## config.mk

```make
export PLATFORM = asap7
export DESIGN_NAME = bp_table_arbiter
export DESIGN_NICKNAME = d
export VERILOG_FILES = /design/src/rtl/mips_core_pkg.sv /design/src/rtl/bp_table_arbiter_update_fifo.sv /design/src/rtl/bp_table_arbiter.sv
export SDC_FILE = /design/constraint.sdc
export NUM_CORES = 1
export LEC_CHECK = 0
export BUFFER_PORTS_ARGS = -buffer_cell BUFx2_ASAP7_75t_R
export CORE_ASPECT_RATIO = 1.25
export CORE_MARGIN = 1
export CORE_UTILIZATION = 63
export CORNER = BC
export DETAILED_ROUTE_END_ITERATION = 8
export PLACE_DENSITY_LB_ADDON = 0.25
export SYNTH_ARGS = -nofsm -noshare
export SYNTH_HDL_FRONTEND = slang
export SYNTH_HIERARCHICAL = 1
export SYNTH_MINIMUM_KEEP_SIZE = 0
export SYNTH_SLANG_ARGS = --single-unit
```

## constraint.sdc

```tcl
# times in ps, capacitances in fF
create_clock -name clk -period 358 [get_ports clk]
set_input_delay 35.8 -clock clk [delete_from_list [all_inputs] [get_ports clk]]
set_output_delay 35.8 -clock clk [all_outputs]
set_load 0.5 [all_outputs]
```

## src/rtl/mips_core_pkg.sv

```systemverilog
// Shared core types plus the branch-predictor table arbiter definitions.
package mips_core_pkg;

    localparam int unsigned ADDR_WIDTH        = 32;
    localparam int unsigned BP_MAX_INDEX_BITS = 16;

    typedef enum logic {
        NOT_TAKEN = 1'b0,
        TAKEN     = 1'b1
    } BranchOutcome;

    typedef logic [1:0] pht_counter_t;

    localparam pht_counter_t PHT_INIT = 2'b01;

    // Index is stored at the maximum supported width; users keep the low INDEX_BITS.
    typedef struct packed {
        logic [BP_MAX_INDEX_BITS-1:0] index;
        BranchOutcome                 outcome;
    } bp_update_t;

    typedef enum logic [1:0] {
        INIT   = 2'd0,
        RUN    = 2'd1,
        UPD_WR = 2'd2
    } bp_arb_state_t;

    function automatic pht_counter_t pht_next(input pht_counter_t c, input BranchOutcome o);
        if (o == TAKEN) begin
            return (c == 2'b11) ? c : c + 2'b01;
        end
        return (c == 2'b00) ? c : c - 2'b01;
    endfunction

endpackage

```

## src/rtl/bp_table_arbiter_update_fifo.sv

```systemverilog
// Feedback queue: in-order FIFO of PHT updates, push and pop allowed together even when full.
module bp_update_fifo
    import mips_core_pkg::*;
#(
    parameter int unsigned DEPTH = 4
) (
    input  logic       clk,
    input  logic       rst_n,
    input  logic       i_push,
    input  bp_update_t i_data,
    input  logic       i_pop,
    output bp_update_t o_data,
    output logic       o_full,
    output logic       o_empty
);

    localparam int unsigned PW = $clog2(DEPTH);

    bp_update_t        mem_q [DEPTH];
    bp_update_t        mem_d [DEPTH];
    logic [PW-1:0]     wr_ptr_q, wr_ptr_d;
    logic [PW-1:0]     rd_ptr_q, rd_ptr_d;
    logic [PW:0]       count_q, count_d;

    always_comb begin
        mem_d    = mem_q;
        wr_ptr_d = wr_ptr_q;
        rd_ptr_d = rd_ptr_q;
        count_d  = count_q;
        if (i_push) begin
            mem_d[wr_ptr_q] = i_data;
            wr_ptr_d        = wr_ptr_q + PW'(1);
        end
        if (i_pop) begin
            rd_ptr_d = rd_ptr_q + PW'(1);
        end
        if (i_push && !i_pop) begin
            count_d = count_q + (PW+1)'(1);
        end else if (!i_push && i_pop) begin
            count_d = count_q - (PW+1)'(1);
        end
    end

    always_ff @(posedge clk or negedge rst_n) begin
        if (!rst_n) begin
            for (int unsigned i = 0; i < DEPTH; i++) begin
                mem_q[i] <= '0;
            end
            wr_ptr_q <= '0;
            rd_ptr_q <= '0;
            count_q  <= '0;
        end else begin
            mem_q    <= mem_d;
            wr_ptr_q <= wr_ptr_d;
            rd_ptr_q <= rd_ptr_d;
            count_q  <= count_d;
        end
    end

    assign o_data  = mem_q[rd_ptr_q];
    assign o_full  = (count_q == (PW+1)'(DEPTH));
    assign o_empty = (count_q == '0);

endmodule

```

## src/rtl/bp_table_arbiter.sv

```systemverilog
// PHT port arbiter: clears the table, serves predictions first, and applies queued
// feedback as read-modify-write pairs.
module bp_table_arbiter
    import mips_core_pkg::*;
#(
    parameter int unsigned INDEX_BITS = 6,
    parameter int unsigned FIFO_DEPTH = 4
) (
    input  logic                  clk,
    input  logic                  rst_n,
    input  logic                  i_req_valid,
    input  logic [ADDR_WIDTH-1:0] i_req_pc,
    output logic                  o_req_ready,
    output logic                  o_pred_valid,
    output BranchOutcome          o_req_prediction,
    input  logic                  i_fb_valid,
    input  logic [ADDR_WIDTH-1:0] i_fb_pc,
    input  BranchOutcome          i_fb_outcome,
    output logic                  o_fb_drop,
    output logic [7:0]            o_drop_count,
    output logic                  o_init_done,
    output logic                  o_tbl_en,
    output logic                  o_tbl_we,
    output logic [INDEX_BITS-1:0] o_tbl_addr,
    output logic [1:0]            o_tbl_wdata,
    input  logic [1:0]            i_tbl_rdata
);

    localparam int unsigned        NUM_ENTRIES = 1 << INDEX_BITS;
    localparam logic [INDEX_BITS-1:0] LAST_IDX = INDEX_BITS'(NUM_ENTRIES - 1);

    bp_arb_state_t         state_q, state_d;
    logic                  arm_q, arm_d;
    logic [INDEX_BITS-1:0] init_idx_q, init_idx_d;
    logic [INDEX_BITS-1:0] upd_idx_q, upd_idx_d;
    BranchOutcome          upd_out_q, upd_out_d;
    logic                  pred_valid_q, pred_valid_d;
    BranchOutcome          pred_hold_q, pred_hold_d;
    logic                  init_done_q, init_done_d;
    logic [7:0]            drop_cnt_q, drop_cnt_d;

    logic                  fifo_push, fifo_pop, fifo_full, fifo_empty;
    bp_update_t            fifo_head, fb_entry;
    logic [INDEX_BITS-1:0] req_idx;
    logic                  unused_bits;

    assign req_idx  = i_req_pc[INDEX_BITS+1:2];
    assign fb_entry = '{index: BP_MAX_INDEX_BITS'(i_fb_pc[INDEX_BITS+1:2]), outcome: i_fb_outcome};

    assign unused_bits = ^{i_req_pc[ADDR_WIDTH-1:INDEX_BITS+2], i_req_pc[1:0],
                           i_fb_pc[ADDR_WIDTH-1:INDEX_BITS+2], i_fb_pc[1:0],
                           fifo_head.index[BP_MAX_INDEX_BITS-1:INDEX_BITS]};

    bp_update_fifo #(
        .DEPTH (FIFO_DEPTH)
    ) u_fifo (
        .clk     (clk),
        .rst_n   (rst_n),
        .i_push  (fifo_push),
        .i_data  (fb_entry),
        .i_pop   (fifo_pop),
        .o_data  (fifo_head),
        .o_full  (fifo_full),
        .o_empty (fifo_empty)
    );

    // Next state, table command and bookkeeping.
    always_comb begin
        state_d      = state_q;
        arm_d        = 1'b1;
        init_idx_d   = init_idx_q;
        upd_idx_d    = upd_idx_q;
        upd_out_d    = upd_out_q;
        pred_valid_d = 1'b0;
        init_done_d  = init_done_q;
        drop_cnt_d   = drop_cnt_q;
        fifo_pop     = 1'b0;
        o_tbl_en     = 1'b0;
        o_tbl_we     = 1'b0;
        o_tbl_addr   = '0;
        o_tbl_wdata  = '0;

        // Table data only belongs to us in the cycle after a prediction read.
        pred_hold_d  = pred_valid_q ? BranchOutcome'(i_tbl_rdata[1]) : pred_hold_q;

        case (state_q)
            INIT: begin
                if (arm_q) begin
                    o_tbl_en    = 1'b1;
                    o_tbl_we    = 1'b1;
                    o_tbl_addr  = init_idx_q;
                    o_tbl_wdata = PHT_INIT;
                    init_idx_d  = init_idx_q + INDEX_BITS'(1);
                    if (init_idx_q == LAST_IDX) begin
                        state_d     = RUN;
                        init_done_d = 1'b1;
                    end
                end
            end
            RUN: begin
                if (fifo_full || (!i_req_valid && !fifo_empty)) begin
                    fifo_pop   = 1'b1;
                    o_tbl_en   = 1'b1;
                    o_tbl_addr = INDEX_BITS'(fifo_head.index);
                    upd_idx_d  = INDEX_BITS'(fifo_head.index);
                    upd_out_d  = fifo_head.outcome;
                    state_d    = UPD_WR;
                end else if (i_req_valid) begin
                    o_tbl_en     = 1'b1;
                    o_tbl_addr   = req_idx;
                    pred_valid_d = 1'b1;
                end
            end
            UPD_WR: begin
                o_tbl_en    = 1'b1;
                o_tbl_we    = 1'b1;
                o_tbl_addr  = upd_idx_q;
                o_tbl_wdata = pht_next(i_tbl_rdata, upd_out_q);
                state_d     = RUN;
            end
            default: state_d = INIT;
        endcase

        // A full queue still accepts feedback when it is draining in the same cycle.
        fifo_push = i_fb_valid && (!fifo_full || fifo_pop);
        o_fb_drop = i_fb_valid && fifo_full && !fifo_pop;
        if (o_fb_drop && (drop_cnt_q != 8'hFF)) begin
            drop_cnt_d = drop_cnt_q + 8'd1;
        end
    end

    always_ff @(posedge clk or negedge rst_n) begin
        if (!rst_n) begin
            state_q      <= INIT;
            arm_q        <= 1'b0;
            init_idx_q   <= '0;
            upd_idx_q    <= '0;
            upd_out_q    <= NOT_TAKEN;
            pred_valid_q <= 1'b0;
            pred_hold_q  <= NOT_TAKEN;
            init_done_q  <= 1'b0;
            drop_cnt_q   <= '0;
        end else begin
            state_q      <= state_d;
            arm_q        <= arm_d;
            init_idx_q   <= init_idx_d;
            upd_idx_q    <= upd_idx_d;
            upd_out_q    <= upd_out_d;
            pred_valid_q <= pred_valid_d;
            pred_hold_q  <= pred_hold_d;
            init_done_q  <= init_done_d;
            drop_cnt_q   <= drop_cnt_d;
        end
    end

    assign o_req_ready      = (state_q == RUN) && !fifo_full;
    assign o_pred_valid     = pred_valid_q;
    assign o_req_prediction = pred_hold_d;
    assign o_init_done      = init_done_q;
    assign o_drop_count     = drop_cnt_q;

endmodule

```

==> flow_metrics.py, run 1 <==
metrics = {
    "cts": {
        "clock-sinks": 62,
        "clock_path_buffers": 2,
        "cts_setup_buffers": 0,
        "cts.clk_slew.worst_paths_ps": 24,
        "cts_tree": "done",
        "htree_levels": 3,
        "ctsResizeCount": 0,
        "cts-buffers-inserted": 9,
        "root_buffer": "BUFx2",
        "cts_hold_buf": 0,
        "clk-insertion-delay-late_ps": 45,
    },
    "setup_path": {
        "rrSetupSlack_ps": 102,
        "crit_slowest_cell": "AOI211x1",
        "arrival_ps": 256,
        "r2r-end": "u_fifo/count_q[1]",
        "cp-start-kind": "register",
        "r2r_start": "u_fifo/count_q[2]",
        "crit_path_max_fanout": 16,
        "reg2reg_depth": 8,
        "cp_slowest_stage_delay_ps": 61,
        "path_cells": "AND3x1 > OR2x6 > AOI211x1 > AO221x2 > BUFx2",
        "critical_path_required_ps": 322,
        "end_kind": "output pin",
        "crit_type": "register to output pin",
    },
    "route": {
        "drcViolationCount": 0,
        "ant_nets": 0,
        "m3WireLength_um": 388,
        "route.m4.wl_um": 72,
        "route.layer.m2.wl_um": 282,
        "drt-total-wl_um": 769,
        "drt_iter0_markers": 91,
        "vias_per_cell": 6.16,
        "wl_per_cell_um": 1.56,
        "via_count": 3043,
        "dr.pass1.iters": 4,
    },
    "outcome": {
        "status": "finished clean",
    },
    "die": {
        "start_util_pct": 65.3,
        "io_pins": 94,
        "dieHeight_um": 12.0,
        "rows": 36,
        "core-area_um2": 77.7,
        "die_width_um": 10.0,
        "die_area_um2": 121,
    },
    "min_path": {
        "hold_end": "pred_hold_q",
        "hold_start": "i_tbl_rdata[1]",
        "holdCritPathClass": "primary input to register",
        "hold_depth": 2,
    },
    "final_layout": {
        "n_antenna_cell": 0,
        "drive_above_1_share_pct": 28.9,
        "area_growth_syn_to_layout_pct": 10.6,
        "nFillCells": 403,
        "final_util_pct": 72.2,
        "fin_nets": 488,
    },
    "global_routing": {
        "grt_util_m4_pct": 2.49,
        "grt.total_usage_pct": 8.07,
        "first_global_vias": 2809,
        "busiest_layer": "M2",
        "use_m2_pct": 17.6,
        "grt_pass1_wl_um": 1270,
        "grt-ovfl-total": 0,
        "grt_start_max_net_pins": 63,
        "globalRoutem3Util_pct": 16.5,
    },
    "placement": {
        "hpwl_um": 548,
        "io_buffers": 41,
        "place_congestion": 0.561,
    },
    "pwr": {
        "p_per_area_nw_per_um2": 26100,
        "p_leak_nw": 26.2,
        "vdd_ir_drop_max_mv": 5.76,
    },
    "timing": {
        "tns_ps": 0,
        "period_minus_slack_ps": 292,
        "fin_crit_sh_pct": 81.6,
        "skew_ps": 4.16,
        "fmax_mhz": 3420,
        "rsz0062_at_grt": "no",
        "final_max_slew_viol_count": 0,
        "hold_viol_final": 0,
        "slew_headroom_pct": 36.4,
        "worstMarginPinSlew_ps": 203,
        "setup_viol": 0,
    },
    "run": {
        "cap_violations": 0,
    },
    "synthesis": {
        "yosysWarningCount": 33,
        "syn-cell-area_um2": 50.7,
        "syn_area_per_cell_um2": 0.151,
        "synth_cells": 337,
    },
}
==> cells in the final DEF (no fill, tap or decap), types with 5 or more instances in the layout <==
cell type / instances
AND2x2: 6
AND3x1: 9
AO21x1: 35
AO21x2: 17
AO221x2: 7
BUFx12: 5
BUFx2: 51
DFFASRHQNx1: 62
INVx1: 38
NAND2x1: 10
NOR2x1: 48
OA211x2: 8
OAI22x1: 6
OR3x1: 7
OR4x1: 5
TIEHIx1: 63
XNOR2x2: 6
==> worst max-delay path, delay by kind of cell (launching register included) <==
| family | cells | cell delay [ps] |
|---|---|---|
| AO/OA/AOI/OAI | 2 | 101 |
| flip-flops | 1 | 54 |
| AND/OR/NAND/NOR | 2 | 41 |
| buffers and inverters | 1 | 14 |
==> sequential cells by signal, indices dropped and copies added, names as in the netlist <==
| name | count |
|---|---|
| upd_out_q | 1 |
| u_fifo/wr_ptr_q | 2 |
| upd_idx_q | 6 |
| pred_hold_q | 1 |
| arm_q | 1 |
| u_fifo/count_q | 3 |
| init_idx_q | 6 |
| o_drop_count | 8 |
| state_q | 2 |
| o_pred_valid | 1 |
| u_fifo/rd_ptr_q | 2 |
| o_init_done | 1 |
| u_fifo/mem_q | 28 |
==> metal layers <==
metal / part of all wire, % / up-vias
M6: 0 / 0
M3: 50 / 161
M5: 3.3 / 0
M4: 9.4 / 34
M1: - / 1181
M2: 37 / 1667
M7: 0 / -
==> area by class of cell <==
| class | instances | area (um^2) | share of cell area (%) |
|---|---|---|---|
| timing repair buffer | 43 | 3.16 | 5.64 |
| multi-input combinational | 197 | 20.6 | 36.8 |
| clock buffer | 16 | 2.07 | 3.69 |
| sequential | 62 | 23.5 | 41.9 |
| tie | 63 | 2.76 | 4.91 |
| tap | 72 | 2.10 | 3.74 |
| inverter | 41 | 1.88 | 3.35 |
==> worst max-delay path by stage <==
stage	cells past startpoint	from	to	slack, ps
after floorplan	9	u_fifo/count_q[2]	u_fifo/count_q[1]	140
after global placement	7	u_fifo/count_q[0]	u_fifo/count_q[1]	107
after detailed placement	7	u_fifo/count_q[0]	u_fifo/count_q[1]	103
after CTS	5	u_fifo/count_q[0]	o_tbl_addr[4]	64
after global routing	5	u_fifo/count_q[0]	o_tbl_addr[4]	53
final	5	u_fifo/count_q[0]	o_tbl_addr[4]	66
==> stage by stage <==
stage                     total power, W  cell area (um^2)  cells  setup slack, ps  hold slack, ps
after floorplan                  0.00123              53.3    397              140            18.9
after global placement           0.00123              54.0    478              107            41.8
after detailed placement         0.00124              54.0    478              103            42.5
after CTS                        0.00147              56.1    494             64.1            3.60
after global routing             0.00152              56.1    494             53.4           0.638
final                            0.00147              56.1    494             65.7            4.13
==> where the power goes <==
part / total, W / switching (W) / internal [W]
combinational: 0.000661 / 0.000293 / 0.000368
clock: 0.000236 / 0.0000929 / 0.000143
sequential: 0.000568 / 0.000132 / 0.000437
total: 0.00147 / 0.000518 / 0.000947
No activity file was read; power rests on OpenSTA's default activity.
==> inputs of run 2 (changes only) <==
- CORE_UTILIZATION: 63 -> 59
- clock period: 358 -> 290 ps (I/O delays scaled with it)
==> run 2 against run 1 <==
Effect of this change:
- worst hold slack improved by 5.8 ps
- flip-flop and latch count unchanged
- clock power decreased by 6%
- setup slack got worse by 45 ps
- critical path depth unchanged
- design area increased by 0.75%
- count of clock-buffer cells in the layout decreased by 2
- largest cell class unchanged
- highest routed layer unchanged
==> flow_metrics.py, run 2 (same netlist as run 1, synthesis figures left out) <==
metrics = {
    "outcome": {
        "status": "finished clean",
    },
    "route": {
        "via_count": 3076,
        "drt_iter0_markers": 106,
        "drt-total-wl_um": 778,
        "vias_per_cell": 6.04,
        "wl_per_cell_um": 1.53,
        "ant_nets": 0,
        "dr.pass1.iters": 4,
        "drcViolationCount": 0,
    },
    "final_layout": {
        "n_antenna_cell": 0,
        "final_common_cell": "TIEHIx1",
        "drive_above_1_share_pct": 30.7,
        "regMostFlops": "u_fifo/mem_q",
        "multiInputGateArea_um2": 20.6,
        "fin_nets": 499,
        "area_growth_syn_to_layout_pct": 11.4,
        "nFillCells": 462,
        "largest_register_ffs": 28,
        "stdcell_area_um2": 56.5,
        "final_cell_mix": "TIEHIx1 (63), DFFASRHQNx1 (62), BUFx2 (61)",
        "seqCellArea_um2": 23.5,
    },
    "cts": {
        "cts.clk_slew.worst_paths_ps": 23,
        "cts_tree": "done",
        "ctsResizeCount": 0,
        "clock-sinks": 62,
        "htree_levels": 3,
        "cts-buffers-inserted": 9,
        "root_buffer": "BUFx2",
        "clock_path_buffers": 2,
        "clk-insertion-delay-late_ps": 45,
    },
    "timing": {
        "setup_viol": 0,
        "period_minus_slack_ps": 269,
        "rsz0062_at_grt": "no",
        "slew_headroom_pct": 35.3,
        "hold_viol_final": 0,
        "fin_ws_ps": 20.9,
        "final_max_slew_viol_count": 0,
        "fmax_mhz": 3720,
        "tns_ps": 0,
        "skew_ps": 3.80,
        "fin_crit_sh_pct": 92.8,
        "worstMarginPinSlew_ps": 207,
    },
    "die": {
        "die_width_um": 10.3,
        "io_pins": 94,
        "die_area_um2": 127,
        "dieHeight_um": 12.4,
        "core-area_um2": 84.8,
        "start_util_pct": 59.8,
        "rows": 38,
    },
    "placement": {
        "io_buffers": 41,
        "place_congestion": 0.551,
        "place_ws_ps": 59.7,
        "placed_area_um2": 54.2,
        "hpwl_um": 543,
    },
    "setup_path": {
        "crit_path_max_fanout": 13,
        "end_kind": "output pin",
        "arrival_ps": 240,
        "critical_path_required_ps": 261,
        "crit_type": "register to output pin",
        "cp-start-kind": "register",
    },
    "global_routing": {
        "grt_pass1_wl_um": 1320,
        "grt-ovfl-total": 0,
        "first_global_vias": 2960,
        "grt_start_max_net_pins": 63,
        "grt.total_usage_pct": 8.04,
    },
    "pwr": {
        "vdd_ir_drop_max_mv": 6.80,
        "p_per_area_nw_per_um2": 30900,
        "p_leak_nw": 26.2,
    },
    "run": {
        "cap_violations": 0,
    },
    "min_path": {
        "holdCritPathClass": "primary input to register",
    },
}
==> run 2: worst max-delay path, stage by stage, from the launching register on <==
cell and delay (ps):
DFFASRHQNx1 64, INVx3 17, OR3x1 52, OAI22x1 17, AO221x2 28, BUFx2 13
==> run 2: final timing paths <==
check / slack (ps) / startpoint / to / depth (start not counted)
max in group asynchronous: 222 / rst_n / arm_q / 1
worst min-delay path: 10 / i_fb_pc[5] / u_fifo/mem_q[55] / 3
worst max-delay path: 21 / state_q[0] / o_tbl_addr[4] / 5
worst max register to register: 52 / u_fifo/count_q[2] / u_fifo/mem_q[4] / 8
worst min register to register: 42 / o_drop_count[2] / o_drop_count[2] / 1
min in group asynchronous: 23 / rst_n / o_drop_count[7] / 1
==> run 2: repair_timing <==
| action | CTS | global route |
|---|---|---|
| hold buffers | 9 | 0 |
| setup buffers | 0 | 1 |
| hold endpoints to repair | 30 | 0 |
| endpoints found under the setup margin | 0 | 3 |
==> run 2: metal layers <==
| layer | track usage, % | share of wire, % | routed length [um] | up-vias |
|---|---|---|---|---|
| M1 | - | - | - | 1203 |
| M2 | 16.9 | 37 | 291 | 1705 |
| M3 | 16.7 | 51 | 399 | 134 |
| M4 | 2.20 | 7.1 | 55 | 34 |
| M5 | 3.72 | 4.1 | 32 | 0 |
| M6 | 0 | 0 | 0 | 0 |
| M7 | 0 | 0 | 0 | - |
==> run 2: final cells by class <==
class	instances	share of cell area (%)
Clock buffer	14	2.45
Sequential cell	62	41.6
Timing Repair Buffer	54	7.07
Clock inverter	2	0.284
Tie cell	63	4.88
Inverter	41	3.33
Multi-Input combinational cell	197	36.5
Tap cell	76	3.92
==> run 2: per-stage QoR <==
stage,total power [W],util (%),hold slack (ps),cells
final,0.00174,66.7,9.93,509
after global routing,0.00181,66.7,5.88,509
after CTS,0.00175,66.6,7.67,508
after detailed placement,0.00153,64.0,42.3,483
after global placement,0.00152,64.0,41.8,483
after floorplan,0.00152,-,12.1,397
==> run 2: power breakdown <==
group	switching (W)	leakage, nW	internal, W
Sequential	0.000162	7.16	0.000539
Clock	0.000114	1.13	0.000108
Combinational	0.000363	17.9	0.000459
